**src/rtl/regfile_pkg.sv**
```systemverilog
// rtl/regfile_pkg.sv - shared defaults, types and constants for the multi-port register file
package regfile_pkg;

  localparam int XLEN_DEF  = 32;
  localparam int NREGS_DEF = 32;
  localparam int AW_DEF    = $clog2(NREGS_DEF);

  typedef logic [AW_DEF-1:0]   reg_addr_t;
  typedef logic [XLEN_DEF-1:0] reg_data_t;

  localparam int unsigned REG_ZERO = 0;

endpackage

```
**src/rtl/regfile_scoreboard.sv**
```systemverilog
// rtl/regfile_scoreboard.sv - per-register busy bits with flush > issue > writeback priority
module regfile_scoreboard
  import regfile_pkg::*;
#(
  parameter int NREGS = NREGS_DEF,
  parameter int AW    = $clog2(NREGS)
) (
  input  logic             clk,
  input  logic             rst_n,
  input  logic             issue_en,
  input  logic [AW-1:0]    issue_reg,
  input  logic             wb_en,
  input  logic [AW-1:0]    wb_reg,
  input  logic             flush,
  output logic [NREGS-1:0] busy,
  output logic             any_busy
);

  logic [NREGS-1:0] busy_q;
  logic [NREGS-1:0] busy_d;

  always_comb begin
    busy_d = busy_q;
    if (flush) begin
      busy_d = '0;
    end else begin
      // issue applied after writeback so the newer producer keeps the register
      if (wb_en && (wb_reg != AW'(REG_ZERO)))
        busy_d[wb_reg] = 1'b0;
      if (issue_en && (issue_reg != AW'(REG_ZERO)))
        busy_d[issue_reg] = 1'b1;
    end
    busy_d[0] = 1'b0;
  end

  always_ff @(posedge clk or negedge rst_n) begin
    if (!rst_n)
      busy_q <= '0;
    else
      busy_q <= busy_d;
  end

  assign busy     = busy_q;
  assign any_busy = |busy_q;

endmodule

```
**src/rtl/regfile_mp.sv**
```systemverilog
// rtl/regfile_mp.sv - NUM_RD-read / 1-write register file with x0 hardwired and busy scoreboard
// Optional write-to-read forwarding when REGFILE_BYPASS_EN is defined.
module regfile_mp
  import regfile_pkg::*;
#(
  parameter int  XLEN   = XLEN_DEF,
  parameter int  NREGS  = NREGS_DEF,
  parameter int  NUM_RD = 2,
  localparam int AW     = $clog2(NREGS)
) (
  input  logic                     Clk,
  input  logic                     Rst,
  input  logic [NUM_RD*AW-1:0]     rdAddr,
  output logic [NUM_RD*XLEN-1:0]   rdData,
  output logic [NUM_RD-1:0]        rdBusy,
  input  logic                     regWen,
  input  logic [AW-1:0]            writeReg,
  input  logic [XLEN-1:0]          writeData,
  input  logic                     issueEn,
  input  logic [AW-1:0]            issueReg,
  input  logic                     flush,
  output logic                     anyBusy
);

  logic [XLEN-1:0]  regs_q [NREGS];
  logic [XLEN-1:0]  regs_d [NREGS];
  logic [NREGS-1:0] busy;
  logic             wr_hit;

  assign wr_hit = regWen && (writeReg != AW'(REG_ZERO));

  always_comb begin
    regs_d = regs_q;
    if (wr_hit)
      regs_d[writeReg] = writeData;
  end

  always_ff @(posedge Clk or negedge Rst) begin
    if (!Rst) begin
      for (int i = 0; i < NREGS; i++)
        regs_q[i] <= '0;
    end else begin
      regs_q <= regs_d;
    end
  end

  regfile_scoreboard #(
    .NREGS (NREGS),
    .AW    (AW)
  ) u_scoreboard (
    .clk       (Clk),
    .rst_n     (Rst),
    .issue_en  (issueEn),
    .issue_reg (issueReg),
    .wb_en     (regWen),
    .wb_reg    (writeReg),
    .flush     (flush),
    .busy      (busy),
    .any_busy  (anyBusy)
  );

  for (genvar gi = 0; gi < NUM_RD; gi++) begin : g_rd
    logic [AW-1:0] addr;
    logic          addr_nz;

    assign addr    = rdAddr[gi*AW +: AW];
    assign addr_nz = (addr != AW'(REG_ZERO));

`ifdef REGFILE_BYPASS_EN
    logic fwd;
    // wr_hit already excludes x0, so a forward never targets address 0
    assign fwd = wr_hit && (writeReg == addr);
    assign rdData[gi*XLEN +: XLEN] = fwd ? writeData : (addr_nz ? regs_q[addr] : '0);
    assign rdBusy[gi]              = addr_nz && !fwd && busy[addr];
`else
    assign rdData[gi*XLEN +: XLEN] = addr_nz ? regs_q[addr] : '0;
    assign rdBusy[gi]              = addr_nz && busy[addr];
`endif
  end

endmodule

```
**config.mk**
```make
export PLATFORM = ihp-sg13g2
export DESIGN_NAME = regfile_mp
export DESIGN_NICKNAME = d
export VERILOG_FILES = /design/src/rtl/regfile_pkg.sv /design/src/rtl/regfile_scoreboard.sv /design/src/rtl/regfile_mp.sv
export SDC_FILE = /design/constraint.sdc
export NUM_CORES = 2
export LEC_CHECK = 0
export BUFFER_PORTS_ARGS = -buffer_cell sg13g2_buf_2
export CAP_MARGIN = 10
export CORE_MARGIN = 20
export CORE_UTILIZATION = 60
export DETAILED_ROUTE_END_ITERATION = 7
export PLACE_DENSITY = 0.8
export REMOVE_ABC_BUFFERS = 1
export SLEW_MARGIN = 15
export SYNTH_ARGS = -nofsm -noshare
export SYNTH_HDL_FRONTEND = slang
export SYNTH_SLANG_ARGS = --single-unit
```
**constraint.sdc**
```tcl
create_clock -name Clk -period 4.15 [get_ports Clk]
set_input_delay 0.83 -clock Clk [delete_from_list [all_inputs] [get_ports Clk]]
set_output_delay 0.83 -clock Clk [all_outputs]
set_load 0.01 [all_outputs]
```
### Word level (Yosys, flattened, before mapping)

Index checks and enable logic that the tools add are counted.

* magnitude comparators: 10
* multiplexer cells: 23
* bitwise logic cells: 6
* reductions and logical operators: 12

Operators with widths (count)
* bitwise mux 1024 bit: 1
* 2-to-1 mux 32 bit: 11
* binary-select mux 32 bit (select 5 bit): 2
* demux 32 bit (select 5 bit): 1
* AND 32 bit: 1
* inverter 32 bit: 1
* bitwise OR 32 bit: 1
* OR reduction 31 bit: 1
* less-than comparator 5 x 6 -> 1 bit, second input constant: 4
* nonzero test 5 bit: 4
* greater-or-equal comparator 6 bit, second input constant: 3
* inverter 5 -> 6 bit: 3
* binary-select mux 1 bit (select 5 bit): 2
* demux 1 bit (select 5 bit): 2
* greater-or-equal comparator 5 x 1 -> 1 bit, second input constant: 2
* logical AND 1 bit: 7
* less-than comparator 6 x 1 -> 1 bit, second input constant: 1
* 2-to-1 mux 1 bit: 4

* register bits after elaboration: 1055
* input port bits: 57

### Depth between registers and ports, before layout

* depth after elaboration: 11
* depth in mapped cells: 9

### Hierarchy

Synthesis repeated with hierarchy kept, for this count alone.

* cells, all modules: 3914
* area, all modules: 105306.8 um2

By module, submodules not included
* regfile_mp: instances 1, cells an instance 3711, area each 102122.5 um2, seq. area each 48596.9 um2
* regfile_scoreboard: instances 1, cells an instance 203, area each 3184.3 um2, seq. area each 1518.7 um2

### Worst setup path before layout

No wires, ideal clock.

* path kind: input to output
* start point: input rdAddr[6]
* end point: output rdData[43]
* data arrival time: 1.698 ns
* setup slack: 1.622 ns
* stages on the path: 7
* cells stage by stage: buf_8 buf_8 buf_4 mux4_1 mux2_1 a221oi_1 o21ai_1

* word-level cells in the longest chain between the ends: 5
* elaborated cells on any way between the ends: 6
* those cells by class: mux: 4; bitwise: 1; reduce/logical: 1

Ends and longest elaborated chain
* from (decl): RTL line regfile_mp.sv:13 `input logic [NUM_RD*AW-1:0] rdAddr,`
* inverter 5 -> 6 bit (implied by the code): RTL line regfile_mp.sv:76 `assign rdData[gi*XLEN +: XLEN] = addr_nz ? regs_q[addr] : '0;`
* binary-select mux 32 bit (select 5 bit): RTL line regfile_mp.sv:76
* 2-to-1 mux 32 bit (implied by the code) (2 in a row): RTL line regfile_mp.sv:76
* 2-to-1 mux 32 bit *: RTL line regfile_mp.sv:76
* to (decl): RTL line regfile_mp.sv:14 `output logic [NUM_RD*XLEN-1:0] rdData,`

Every way passes the cells marked *; elsewhere a longest branch is shown, timed or not. The select of a mux whose other input is x is not followed.

### Worst setup path in the final report

* start point: input rdAddr[1]
* end point: output rdData[6]

Same word-level chain as after synthesis.

==> impl_metrics.yaml <==
run_status:
  status: "complete, but fails checks"
  failed_checks: "max-fanout violations"
critical_path:
  path_delay_family: "simple AND/OR/NAND/NOR gates"
  worst-setup-path-type: "in2out"
  arrival_ns: 2.79
  path_common_cell: "buf_2"
  required_ns: 3.32
  cpPeakStageDelay_ns: 0.52
  path_buf_inv: 4
  crit_chain: "buf_2, buf_4, nor2b_1, buf_1, a221oi_1, o21ai_1, nand4_1, buf_2"
  cp-end-kind: "output port"
  start_kind: "primary input"
  cp_max_fo: 8
  cp_slowest_cell: "nor2b_1"
timing:
  final-max-slew-violation-count: 0
  fin_crit_ns: 3.62
  max_freq_ghz: 0.277
  hold_viol: 0
  max_slew_margin_pct: 54.3
  fin_crit_sh_pct: 87.1
  fin_setup_tns_ns: 0
  drv_fanout: 1
  clock_skew_ns: 0
  tightest_slew_ns: 1.15
  rsz0062_at_grt: "false"
  setup_viol: 0
floorplan:
  tap_cells: 0
  dieHeight_um: 457
  start_util_pct: 60.7
  num_rows: 109
  die_width_um: 457
  fp.dieArea_um2: 208000
  core_area_um2: 171000
  ioPinCount: 124
grt:
  antenna_found_initial: 0
  grt_max_degree: 17
  globalRouteOverflowTotal: 0
  grt_pass1_vias: 40300
  grt_pass1_wl_mm: 354
  grt_util_all_layers_pct: 14.9
power:
  power.density_nw_per_um2: 267
  switching_power_mw: 5.64
  vdd_ir_drop_max_mv: 4.00
  power_frac_seq_pct: 56.2
  p_leak_nw: 4640
  swShare_pct: 18.9
  p_int_mw: 24.3
  clock_power_share_pct: 31.2
  pwr-share-comb_pct: 12.6
route:
  wl_mm: 248
  vias: 39800
  drtAntennaViolNets: 0
  remaining_drc_errors: 0
  post_drt_wl_per_cell_um: 52.3
  dr.first_iter.drc_count: 3115
  dr.pass1.iters: 6
  routed_via_density: 8.41
place:
  dpl.hpwl_mm: 183
  gp_congestion: 0.520
  io_buffer_count: 123
logic_synthesis:
  yosys.cell_count.top_type: "mux2_1"
  ys_ff_latch: 1023
  synth_cell_types: 34
  ys_seq_area_share_pct: 48.1
  netlist_area_um2: 104000
  synth_top_area_share_pct: 48.1
  syn_avg_cell_area_um2: 25.2
  synth_warnings: 1
  ys_top_cells_by_count: "1206 x mux2_1, 1023 x dfrbpq_1, 392 x mux4_1, 170 x o21ai_1, 163 x buf_1"
  synthTopCellsByArea: "dfrbpq_1 48%, mux2_1 21%, mux4_1 14%, buf_8 3.4%, a22oi_1 1.6%"
  synthFlopType: "dfrbpq_1"
  synth_top_area_cell: "dfrbpq_1"
  postSynthCellCount: 4129
finish:
  regArea_um2: 50100
  fin_nets: 4796
  fin_util_pct: 65.3
  area_delta_synth_final_pct: 7.60
  n_fill_cell: 7248
  diodes: 0
  drive_gt1_share_pct: 9.35
  multi_input_area_um2: 46300
clock_tree:
  clock-sinks: 1023
  clk_pin_slew_ns: 0.02
  cts_made_buffers: 177
  cts_root_buf: "buf_16"
  htree_levels: 5
  cts_setup_buffers: 0
  cts_tree: "done"
  cts_resized: 0
  insertion_delay_ns: 0.40
  clk_path_buf_depth: 4
  postCtsHoldBufs: 0
flow_run:
  drv_cap: 0
min_path:
  min_path_type: "reg2reg"
==> flip-flops by register name, summed over array words and instances (netlist names) <==
register	flops
regs_q	992
u_scoreboard.busy	31
==> metal layers <==
layer / global-route usage [%] / vias up / wire length [um]
Metal3: 25.0 / 1825 / 116000
Metal4: 0.937 / 48 / 14200
Metal2: 34.5 / 19900 / 117000
Metal5: 0.105 / - / 797
Metal1: - / 18000 / -
==> per-stage QoR <==
step           worst slack, ns  cell area [um^2]  total power, mW  cells  hold slack [ns]
3_3_place_gp             0.602            104000             20.3   4560            0.317
5_1_grt                  0.483            112000             30.5   4738            0.334
3_5_place_dp             0.611            104000             20.5   4560            0.320
6_report                 0.535            112000             29.9   4738            0.325
4_1_cts                  0.584            112000             29.7   4738            0.326
2_1_floorplan            0.945             96500             19.0   3614            0.297
==> worst reg2reg max path: cells and delay by family, from the launching register on <==
kind / cells / stage delay [ns]
compound gates: 2 / 0.17
flops: 1 / 0.24
==> layout by cell type (no fill, tap or decap), drive strengths merged <==
master | synthesis | final
a21o | 11 | 11
a21oi | 118 | 118
a221oi | 81 | 81
a22oi | 158 | 158
and2 | 49 | 49
buf | 515 | 1123
dfrbpq | 1023 | 1023
inv | 13 | 14
mux2 | 1206 | 1206
mux4 | 392 | 392
nand2 | 86 | 86
nand2b | 110 | 110
nand3 | 4 | 4
nand3b | 1 | 1
nand4 | 5 | 5
nor2 | 78 | 78
nor2b | 64 | 64
nor3 | 17 | 17
nor4 | 11 | 11
o21ai | 170 | 170
or2 | 14 | 14
or3 | 2 | 2
or4 | 1 | 1
==> power by group through the flow <==
stage	Combinational, mW	Sequential [mW]	Clock, mW
floorplan	2.54	16.4	0
global placement	3.58	16.8	0
detailed placement	3.66	16.8	0
CTS	3.71	16.8	9.25
global route	3.98	16.9	9.63
finish	3.75	16.8	9.34
==> logic make-up after synthesis <==
logic type | synth area share [%]
buffers and inverters | 7.39
AO/OA/AOI/OAI | 5.42
AND/OR/NAND/NOR | 3.69
flip-flops | 48.1
multiplexers | 35.4
==> cell type report <==
type	instances	area share, %
Multi-Input combinational cell	2578	41.3
Inverter	13	0.0713
Timing Repair Buffer	946	6.69
Clock inverter	1	0.00486
Sequential cell	1023	44.7
Clock buffer	177	7.17
==> final timing paths <==
kind                                         end  cells past startpoint  slack, ns                   from
setup / recovery                       rdData[6]                      8       0.53              rdAddr[1]
hold / removal                       regs_q[644]                      1       0.33            regs_q[644]
setup reg to reg           u_scoreboard.busy[13]                      2       3.61  u_scoreboard.busy[13]
hold reg to reg                      regs_q[644]                      1       0.33            regs_q[644]
max in group asynchronous             regs_q[97]                      6       2.22                    Rst
min in group asynchronous             regs_q[27]                      2       0.96                    Rst
(Power assumes the default switching activity.)
